## src/rtl/add8u_err_pkg.sv

```systemverilog
// Shared types and width helpers for the approximate-adder error monitors.
package add8u_err_pkg;

  typedef enum logic [1:0] {
    IDLE  = 2'd0,
    SWEEP = 2'd1,
    DRAIN = 2'd2,
    DONE  = 2'd3
  } state_t;

  // Adder result width for W-bit operands.
  function automatic int unsigned sum_w(input int unsigned w);
    return w + 1;
  endfunction

  // Error-count width: enough for 2^(2W) pairs.
  function automatic int unsigned cnt_w(input int unsigned w);
    return 2 * w + 1;
  endfunction

  // Error-sum width: 2^(2W) pairs times at most 2^(W+1)-1 each.
  function automatic int unsigned acc_w(input int unsigned w);
    return 3 * w + 1;
  endfunction

endpackage

```

## src/rtl/abs_diff_u.sv

```systemverilog
// Combinational unsigned absolute difference |x - y| over N bits.
module abs_diff_u #(
  parameter int unsigned N = 9
) (
  input  logic [N-1:0] x,
  input  logic [N-1:0] y,
  output logic [N-1:0] diff_c
);

  always_comb begin
    diff_c = (x >= y) ? (x - y) : (y - x);
  end

endmodule

```

## src/rtl/add8u_err_monitor.sv

```systemverilog
// Exhaustive operand sweep for an external adder, with a two-stage
// sample/accumulate pipeline producing SAE, WCE (with first pair) and error count.
module add8u_err_monitor
  import add8u_err_pkg::*;
#(
  parameter int unsigned W = 8
) (
  input  logic                    clk,
  input  logic                    rst_n,
  input  logic                    start,
  output logic [W-1:0]            op_a,
  output logic [W-1:0]            op_b,
  output logic                    op_valid,
  input  logic [sum_w(W)-1:0]     dut_sum,
  output logic                    busy,
  output logic                    done,
  output logic [acc_w(W)-1:0]     sae,
  output logic [sum_w(W)-1:0]     wce,
  output logic [W-1:0]            wce_a,
  output logic [W-1:0]            wce_b,
  output logic [cnt_w(W)-1:0]     err_cnt
);

  localparam int unsigned SW = sum_w(W);
  localparam int unsigned CW = 2 * W;
  localparam int unsigned EW = cnt_w(W);
  localparam int unsigned AW = acc_w(W);

  state_t        state, state_nxt;
  logic [CW-1:0] pair, pair_nxt;
  logic          valid_nxt, busy_nxt, done_nxt;
  logic          clr_c;

  logic          s1_valid;
  logic [W-1:0]  s1_a, s1_b;
  logic [SW-1:0] s1_exact, s1_dut;
  logic [SW-1:0] err_c;

  // Pair counter doubles as the operand register; it wraps to 0 after the last pair.
  assign op_a = pair[W-1:0];
  assign op_b = pair[CW-1:W];

  always_ff @(posedge clk or negedge rst_n) begin
    if (!rst_n) begin
      state    <= IDLE;
      pair     <= '0;
      op_valid <= 1'b0;
      busy     <= 1'b0;
      done     <= 1'b0;
    end else begin
      state    <= state_nxt;
      pair     <= pair_nxt;
      op_valid <= valid_nxt;
      busy     <= busy_nxt;
      done     <= done_nxt;
    end
  end

  always_comb begin
    state_nxt = state;
    pair_nxt  = pair;
    valid_nxt = 1'b0;
    busy_nxt  = 1'b0;
    done_nxt  = 1'b0;
    clr_c     = 1'b0;
    case (state)
      IDLE, DONE: begin
        if (start) begin
          state_nxt = SWEEP;
          pair_nxt  = '0;
          valid_nxt = 1'b1;
          busy_nxt  = 1'b1;
          clr_c     = 1'b1;
        end else begin
          done_nxt  = (state == DONE);
        end
      end
      SWEEP: begin
        pair_nxt = pair + CW'(1);
        busy_nxt = 1'b1;
        if (pair == '1) begin
          state_nxt = DRAIN;
        end else begin
          valid_nxt = 1'b1;
        end
      end
      DRAIN: begin
        state_nxt = DONE;
        done_nxt  = 1'b1;
      end
      default: begin
        state_nxt = IDLE;
      end
    endcase
  end

  // Stage 1: capture the presented pair, its exact sum and the adder's answer.
  always_ff @(posedge clk or negedge rst_n) begin
    if (!rst_n) begin
      s1_valid <= 1'b0;
      s1_a     <= '0;
      s1_b     <= '0;
      s1_exact <= '0;
      s1_dut   <= '0;
    end else begin
      s1_valid <= op_valid;
      s1_a     <= op_a;
      s1_b     <= op_b;
      s1_exact <= SW'(op_a) + SW'(op_b);
      s1_dut   <= dut_sum;
    end
  end

  abs_diff_u #(
    .N (SW)
  ) u_abs_diff (
    .x      (s1_exact),
    .y      (s1_dut),
    .diff_c (err_c)
  );

  // Stage 2: accumulate; strict compare keeps the earliest worst-case pair.
  always_ff @(posedge clk or negedge rst_n) begin
    if (!rst_n) begin
      sae     <= '0;
      wce     <= '0;
      wce_a   <= '0;
      wce_b   <= '0;
      err_cnt <= '0;
    end else if (clr_c) begin
      sae     <= '0;
      wce     <= '0;
      wce_a   <= '0;
      wce_b   <= '0;
      err_cnt <= '0;
    end else if (s1_valid) begin
      sae     <= sae + AW'(err_c);
      err_cnt <= err_cnt + EW'(err_c != '0);
      if (err_c > wce) begin
        wce   <= err_c;
        wce_a <= s1_a;
        wce_b <= s1_b;
      end
    end
  end

endmodule

```

## config.mk

```make
export PLATFORM = ihp-sg13g2
export DESIGN_NAME = add8u_err_monitor
export DESIGN_NICKNAME = d
export VERILOG_FILES = /design/src/rtl/add8u_err_pkg.sv /design/src/rtl/abs_diff_u.sv /design/src/rtl/add8u_err_monitor.sv
export SDC_FILE = /design/constraint.sdc
export NUM_CORES = 1
export LEC_CHECK = 0
export BUFFER_PORTS_ARGS = -buffer_cell sg13g2_buf_2
export CAP_MARGIN = 10
export CORE_MARGIN = 20
export CORE_UTILIZATION = 50
export CTS_CLUSTER_DIAMETER = 60
export DETAILED_ROUTE_END_ITERATION = 7
export GPL_TIMING_DRIVEN = 0
export HOLD_SLACK_MARGIN = 0.05
export PLACE_DENSITY = 0.69
export REMOVE_ABC_BUFFERS = 1
export SYNTH_ARGS = -nofsm -noshare
export SYNTH_HDL_FRONTEND = slang
export SYNTH_SLANG_ARGS = --single-unit
```

## constraint.sdc

```tcl
create_clock -name clk -period 4.9 [get_ports clk]
set_input_delay 0.49 -clock clk [delete_from_list [all_inputs] [get_ports clk]]
set_output_delay 0.49 -clock clk [all_outputs]
set_load 0.02 [all_outputs]
```

# After elaboration in Yosys (flattened, before gate mapping)
# Cells that the tools add are included.
[classes]
add_sub_neg = 6
magnitude_cmp = 2
n_eq_ne = 6
mux = 26
n_reduce_logical = 9
[op_table]
columns = ["op", "count"]
rows = [
  ["$mux W25", 2],
  ["$mux W8", 6],
  ["$mux W9", 4],
  ["$mux W17", 2],
  ["$pmux W16 S2", 1],
  ["$add A25 B9 Y25", 1],
  ["$sub A9 B9 Y9", 2],
  ["$add A17 B1 Y17", 1],
  ["$add A16 B1 Y16 const B", 1],
  ["$eq A16 B16 Y1 const B", 1],
  ["$mux W16", 1],
  ["$add A8 B8 Y9", 1],
  ["$ge A9 B9 Y1", 1],
  ["$gt A9 B9 Y1", 1],
  ["$reduce_bool A9 Y1", 1],
  ["$pmux W1 S2", 3],
  ["$pmux W2 S3", 1],
  ["$reduce_and A2 Y1", 3],
  ["$reduce_bool A2 Y1", 3],
  ["$eq A2 B2 Y1 const B", 2],
  ["$mux W1", 4],
  ["$mux W2", 2],
  ["$ne A2 B2 Y1 const B", 2],
  ["$eq A2 B1 Y1 const B", 1],
  ["2 further kinds", 2],
]
[word_totals]
regBits = 123
output_inout_bits = 86
elab_cells = 64

# Depth between registers and ports, before layout
[logic_depth]
ltp_word = 6
ltp_mapped = 19
mapped_depth_nobuf = 13

# Cells and area by module
# From an unflattened synthesis, not the netlist that was laid out.
[hier_totals]
cells_unflattened = 847
hier_area_um2 = 13048.9
[by_module_without_submodules]
columns = ["module", "n_inst", "cells_per_inst", "area_per_inst_um2", "seq_area_each_um2"]
rows = [
  ["add8u_err_monitor", 1, 709, 11613.9, 6025.6],
  ["abs_diff_u", 1, 138, 1435.0, 0.0],
]

# Worst setup path after synthesis
# OpenSTA, ideal clock, no wires.
[synth_timing]
kind = "register to register"
from = "register s1_exact[5]"
to = "register sae[20]"
setup_time_ns = 0.118
arrival_ns = 2.315
t_required_ns = 4.782
setup_slack_ns = 2.467
path_stages_with_launch = 18
path_buffers = 4
synth_period_minus_slack_ns = 2.433
path_cell_list = "dfrbpq_1 -> buf_16 -> nand2b_2 -> a221oi_1 -> and3_1 -> o21ai_1 -> buf_4 -> a221oi_1 -> or3_1 -> and4_1 -> buf_8 -> and4_1 -> a22oi_1 -> and3_1 -> buf_4 -> nor3_2 -> nand4_1 -> mux2_1"
[synth_via]
elab_chain_len = 5
word_cells_on_any_way = 7
cone_classes = "add/sub (3); order compare (1); mux (3)"
[synth_lines]
columns = ["element", "line_no", "source"]
rows = [
  ["start, declared", "add8u_err_monitor.sv:36", "logic [SW-1:0] s1_exact, s1_dut;"],
  ["start signal, assigned", "add8u_err_monitor.sv:109", "s1_exact <= SW'(op_a) + SW'(op_b);"],
  ["$sub A9 B9 Y9 or $ge A9 B9 Y1 (tied branches)", "abs_diff_u.sv:11", "diff_c = (x >= y) ? (x - y) : (y - x);"],
  ["$mux W9 (*)", "abs_diff_u.sv:11", ""],
  ["$add A25 B9 Y25 (*)", "add8u_err_monitor.sv:137", "sae <= sae + AW'(err_c);"],
  ["$mux W25 (*)", "add8u_err_monitor.sv:136", "end else if (s1_valid) begin"],
  ["$mux W25 (*)", "add8u_err_monitor.sv:130", "end else if (clr_c) begin"],
  ["end signal, assigned", "add8u_err_monitor.sv:137", ""],
  ["end, declared", "add8u_err_monitor.sv:17", "output logic [acc_w(W)-1:0] sae,"],
]
# Mark *: on every way between the ends. The rest lies on a longest branch, timed or not. The select of a mux whose other input is x is not followed.
# A chain may end at the register's enable or synchronous reset.

# Final worst setup path
[layout_timing]
from = "register s1_exact[7]"
to = "register wce_b[1]"
[layout_via]
elab_chain_len = 5
word_cells_on_any_way = 7
cone_classes = "add/sub (2); order compare (2); mux (1); reduce/logical (2)"
[layout_lines]
columns = ["element", "line_no", "source"]
rows = [
  ["$sub A9 B9 Y9 or $ge A9 B9 Y1 (tied branches)", "abs_diff_u.sv:11", ""],
  ["$mux W9 (*)", "abs_diff_u.sv:11", ""],
  ["$gt A9 B9 Y1 (*)", "add8u_err_monitor.sv:139", "if (err_c > wce) begin"],
  ["$reduce_bool A2 Y1 (no line) (*)", "--", ""],
  ["$reduce_and A2 Y1 (no line) (*)", "--", ""],
  ["end signal, assigned", "add8u_err_monitor.sv:128", "wce_b <= '0;"],
  ["end signal, assigned", "add8u_err_monitor.sv:134", "wce_b <= '0;"],
  ["end signal, assigned", "add8u_err_monitor.sv:142", "wce_b <= s1_b;"],
  ["end, declared", "add8u_err_monitor.sv:20", "output logic [W-1:0] wce_b,"],
]
# Mark *: on every way between the ends. The rest lies on a longest branch, timed or not.

==> key figures <==
Clocking
  – CTS Sinks: between 100 and 150
  – CTS tree: built
  – Cts bufs inserted: slightly below 50
  – Clock Path Buffers: 3
  – Hold buffer count at CTS: 0
  – Htree depth: 5
  – Postcts setup bufs: 0
  – Clock latency on the worst-skew pair: 0.37 ns
  – CTS resizes: 0
  – Clock-pin slew on the worst setup and hold paths: roughly 0.020 ns
  – Root Buffer: buf_8

Power
  – VDD IR-drop max: ~4.0 mV
  – Static leakage: about 800 nW
  – Sw Pwr: between 1.5 and 2 mW
  – Cell Pwr Density: roughly 340 nW/um2
  – Share of total power in the clock network: between 20% and 30%
  – Reg power frac: 37.8%
  – Net Sw Frac: 32.0%
  – Combinational power share: approximately 36%
  – Internal power: approximately 3.6 mW

Min path
  – Hold Path Class: flip-flop to flip-flop
  – Hold path depth: 0
  – Worst hold endpoint: s1_valid
  – HP Start: op_valid

Critical path
  – Reg2reg start: s1_exact[7]
  – Cells on worst reg2reg path: 20
  – Setup CP Type: flip-flop to flip-flop
  – Req. time, crit path: between 5 and 6 ns
  – Crit path max fanout: 8
  – R2r endpoint: wce_b[1]
  – Worst setup SP type: flip-flop
  – Reg2reg setup slack: ~1.6 ns
  – Arr. time, crit path: between 3 and 4 ns
  – CP endpoint kind: flip-flop

Final layout
  – Ant. Diodes: 0
  – Multi-input gate area: roughly 6400 um2
  – Share of layout cells above drive strength 1: 16.8%
  – Number of fill cells: about 1,500
  – Register area: approximately 6000 um2
  – Final std cells w/o fill: a little over 1,000
  – Final net count: a little over 1,000
  – Layout area overhead: 13.5%

Routing
  – Metal4 wire length: ~710 um
  – Metal2 Wirelength: between 10,000 and 15,000 um
  – DR vias/cell: between 6 and 7
  – DR top layer: Metal5
  – DRT iter0 DRCs: 326
  – WL per Instance: around 27 um
  – Router iterations before antenna repair: 5
  – Routed Metal3 length: approximately 12,000 um
  – Vias: 6,415
  – Total Wirelength: between 20,000 and 30,000 um
  – DRT antenna net count: 0
  – # DRC: 0

Flow run
  – Max-Cap Viols: 0

Global routing
  – Largest net degree at the start of global routing: 17
  – GR Util All Layers: 8.63%
  – Initial antenna violation count: 0
  – First-pass GRT wire length: 42,100 um
  – Total gr overflow: 0
  – Vias in the first global route: ~6,400

Place
  – Routability cong.: about 0.53
  – Buffers added on ports: a little under 100
  – Placed cells: about 950
  – Detailed Place HPWL: about 20,000 um

Floorplan
  – Starting Density: 50.9%
  – IO Pins: 98
  – TAP cells: 0
  – Die area: approximately 42,000 um2
  – Total core area: between 20,000 and 30,000 um2
  – Die Y: 205 um
  – FP Rows: 43
  – Die span in x: 205 um

Timing
  – Fmax: ~0.31 GHz
  – Final setup TNS: 0 ns
  – # setup viols final: 0
  – Clk_skew: between 0.01 and 0.015 ns
  – Worst slew pin tran: 0.403 ns
  – Max-fanout violation count: 1
  – Post-layout minimum cycle time: 3.26 ns
  – Period utilisation layout: between 60% and 70%
  – Final Hold Vio Count: 0
  – RSZ-0062 raised after global routing: no
  – Pins Over Slew Limit: 0
  – Fin Hold WS: ~0.20 ns
  – Headroom to the max-slew limit: between 80% and 90%

Synth
  – Ys Warns: 1
  – Avg Cell Area, Syn: about 16 um2
  – FF+latch count, synth: 123
  – Top cells by count, synth: dfrbpq_1 (123), nor2_1 (95), nand2_1 (74), o21ai_1 (58), a21oi_1 (55)
  – Synth area leader: dfrbpq_1
  – Ranking of synthesized cells by area: dfrbpq_1 (44%), nor2_1 (5.0%), xnor2_1 (4.2%), nand2_1 (3.9%), o21ai_1 (3.8%)
  – Seq/Total Area, Yosys: 44.1%
  – Top-count cell post-synth: dfrbpq_1
  – Predominant post-synthesis flop cell: dfrbpq_1
  – Mapped Cells: a little under 900
  – Distinct cells, synth: 40
  – Netlist Area Pre-Place: about 14,000 um2
  – Yosys top cell area share: between 40% and 50%

Run status
  – Failing checks: fanout limit
  – Status: complete, but fails checks
## critical path: stages (launching register included)
cell and delay, ns:
dfrbpq_1 0.20, buf_1 0.16, nor2b_1 0.16, a221oi_1 0.07, and3_1 0.15, o21ai_1 0.20
buf_1 0.23, buf_1 0.20, a22oi_1 0.15, nor3_2 0.25, nand2_1 0.12, a21oi_1 0.08
a22oi_1 0.07, o21ai_1 0.16, a221oi_1 0.11, buf_1 0.14, buf_1 0.18, buf_1 0.17
buf_1 0.16, nand2b_1 0.11, a21oi_1 0.09
## placed cells by master, fill, tap and decap left out
cell and count:
nand2_1 74, or3_1 12, xnor2_1 40, and2_1 24, nand2_2 1, nand4_1 19
nand2b_1 27, and4_2 4, or4_2 1, inv_1 44, and3_1 9, buf_16 16
or2_1 6, mux2_1 7, a221oi_1 14, inv_2 1, nor4_1 9, and4_1 13
a21o_1 26, nor3_1 23, nand3b_1 5, dfrbpq_1 123, a21oi_2 2, xor2_1 25
nand3_1 30, buf_1 66, or4_1 4, nor2b_2 4, a22oi_1 15, nor2_1 95
buf_8 33, buf_2 97, nor2_2 1, a21oi_1 55, nor4_2 3, o21ai_1 58
nor2b_1 16, nand2b_2 3, nor3_2 3
## power groups by stage
| stage | clock (mW) | combinational, mW | sequential [mW] |
|---|---|---|---|
| floorplan | 0 | 1.24 | 2.09 |
| global placement | 0 | 1.82 | 2.01 |
| detailed placement | 0 | 1.87 | 1.99 |
| CTS | 1.38 | 1.88 | 1.98 |
| global route | 1.44 | 2.08 | 2.01 |
| finish | 1.37 | 1.88 | 1.98 |
## per-layer routing
metal | up-vias | GRT usage (%)
Metal1 | 3340 | -
Metal4 | 2 | 0
Metal3 | 127 | 13.8
Metal2 | 2946 | 21.6
Metal5 | - | 0
## flip-flops by register name, summed over array words and instances, names as in the netlist
signal / cells
sae: 25
err_cnt: 17
pair: 16
s1_dut: 9
s1_exact: 9
wce: 9
s1_a: 8
s1_b: 8
wce_a: 8
wce_b: 8
state: 2
busy: 1
done: 1
op_valid: 1
s1_valid: 1
## area by class of cell
type                            instances  share of cell area, %
Multi-Input combinational cell        628                   41.1
Sequential cell                       123                   38.8
Clock buffer                           49                   9.69
Timing Repair Buffer                  163                   8.76
Inverter                               40                   1.41
Clock inverter                          5                  0.175
## per-stage QoR
step / power [mW] / cell area, um2 / setup WS, ns / util [%]
after floorplan: 3.32 / 12600 / 1.34 / -
after global placement: 3.82 / 13500 / -0.138 / 50.3
after detailed placement: 3.86 / 14000 / 1.62 / 52.1
after CTS: 5.24 / 15500 / 1.60 / 57.8
after global routing: 5.53 / 15500 / 1.30 / 57.8
final: 5.22 / 15500 / 1.64 / 57.8
## how the worst max path moves through the flow
stage	from	end	cells past startpoint
6_report	s1_exact[7]	wce_b[1]	20
5_1_grt	s1_exact[7]	wce_a[0]	20
4_1_cts	s1_exact[7]	wce_b[1]	20
3_5_place_dp	s1_exact[7]	wce_b[1]	20
3_3_place_gp	s1_exact[6]	wce[6]	13
2_1_floorplan	s1_exact[6]	wce[6]	13
## cell families after synthesis
family / synth area share [%]
multiplexers: 0.929
buffers and inverters: 9.22
flip-flops: 44.1
AO/OA/AOI/OAI: 12.8
AND/OR/NAND/NOR: 26.1
XOR/XNOR: 6.90
No activity file was read; power rests on OpenSTA's default activity.
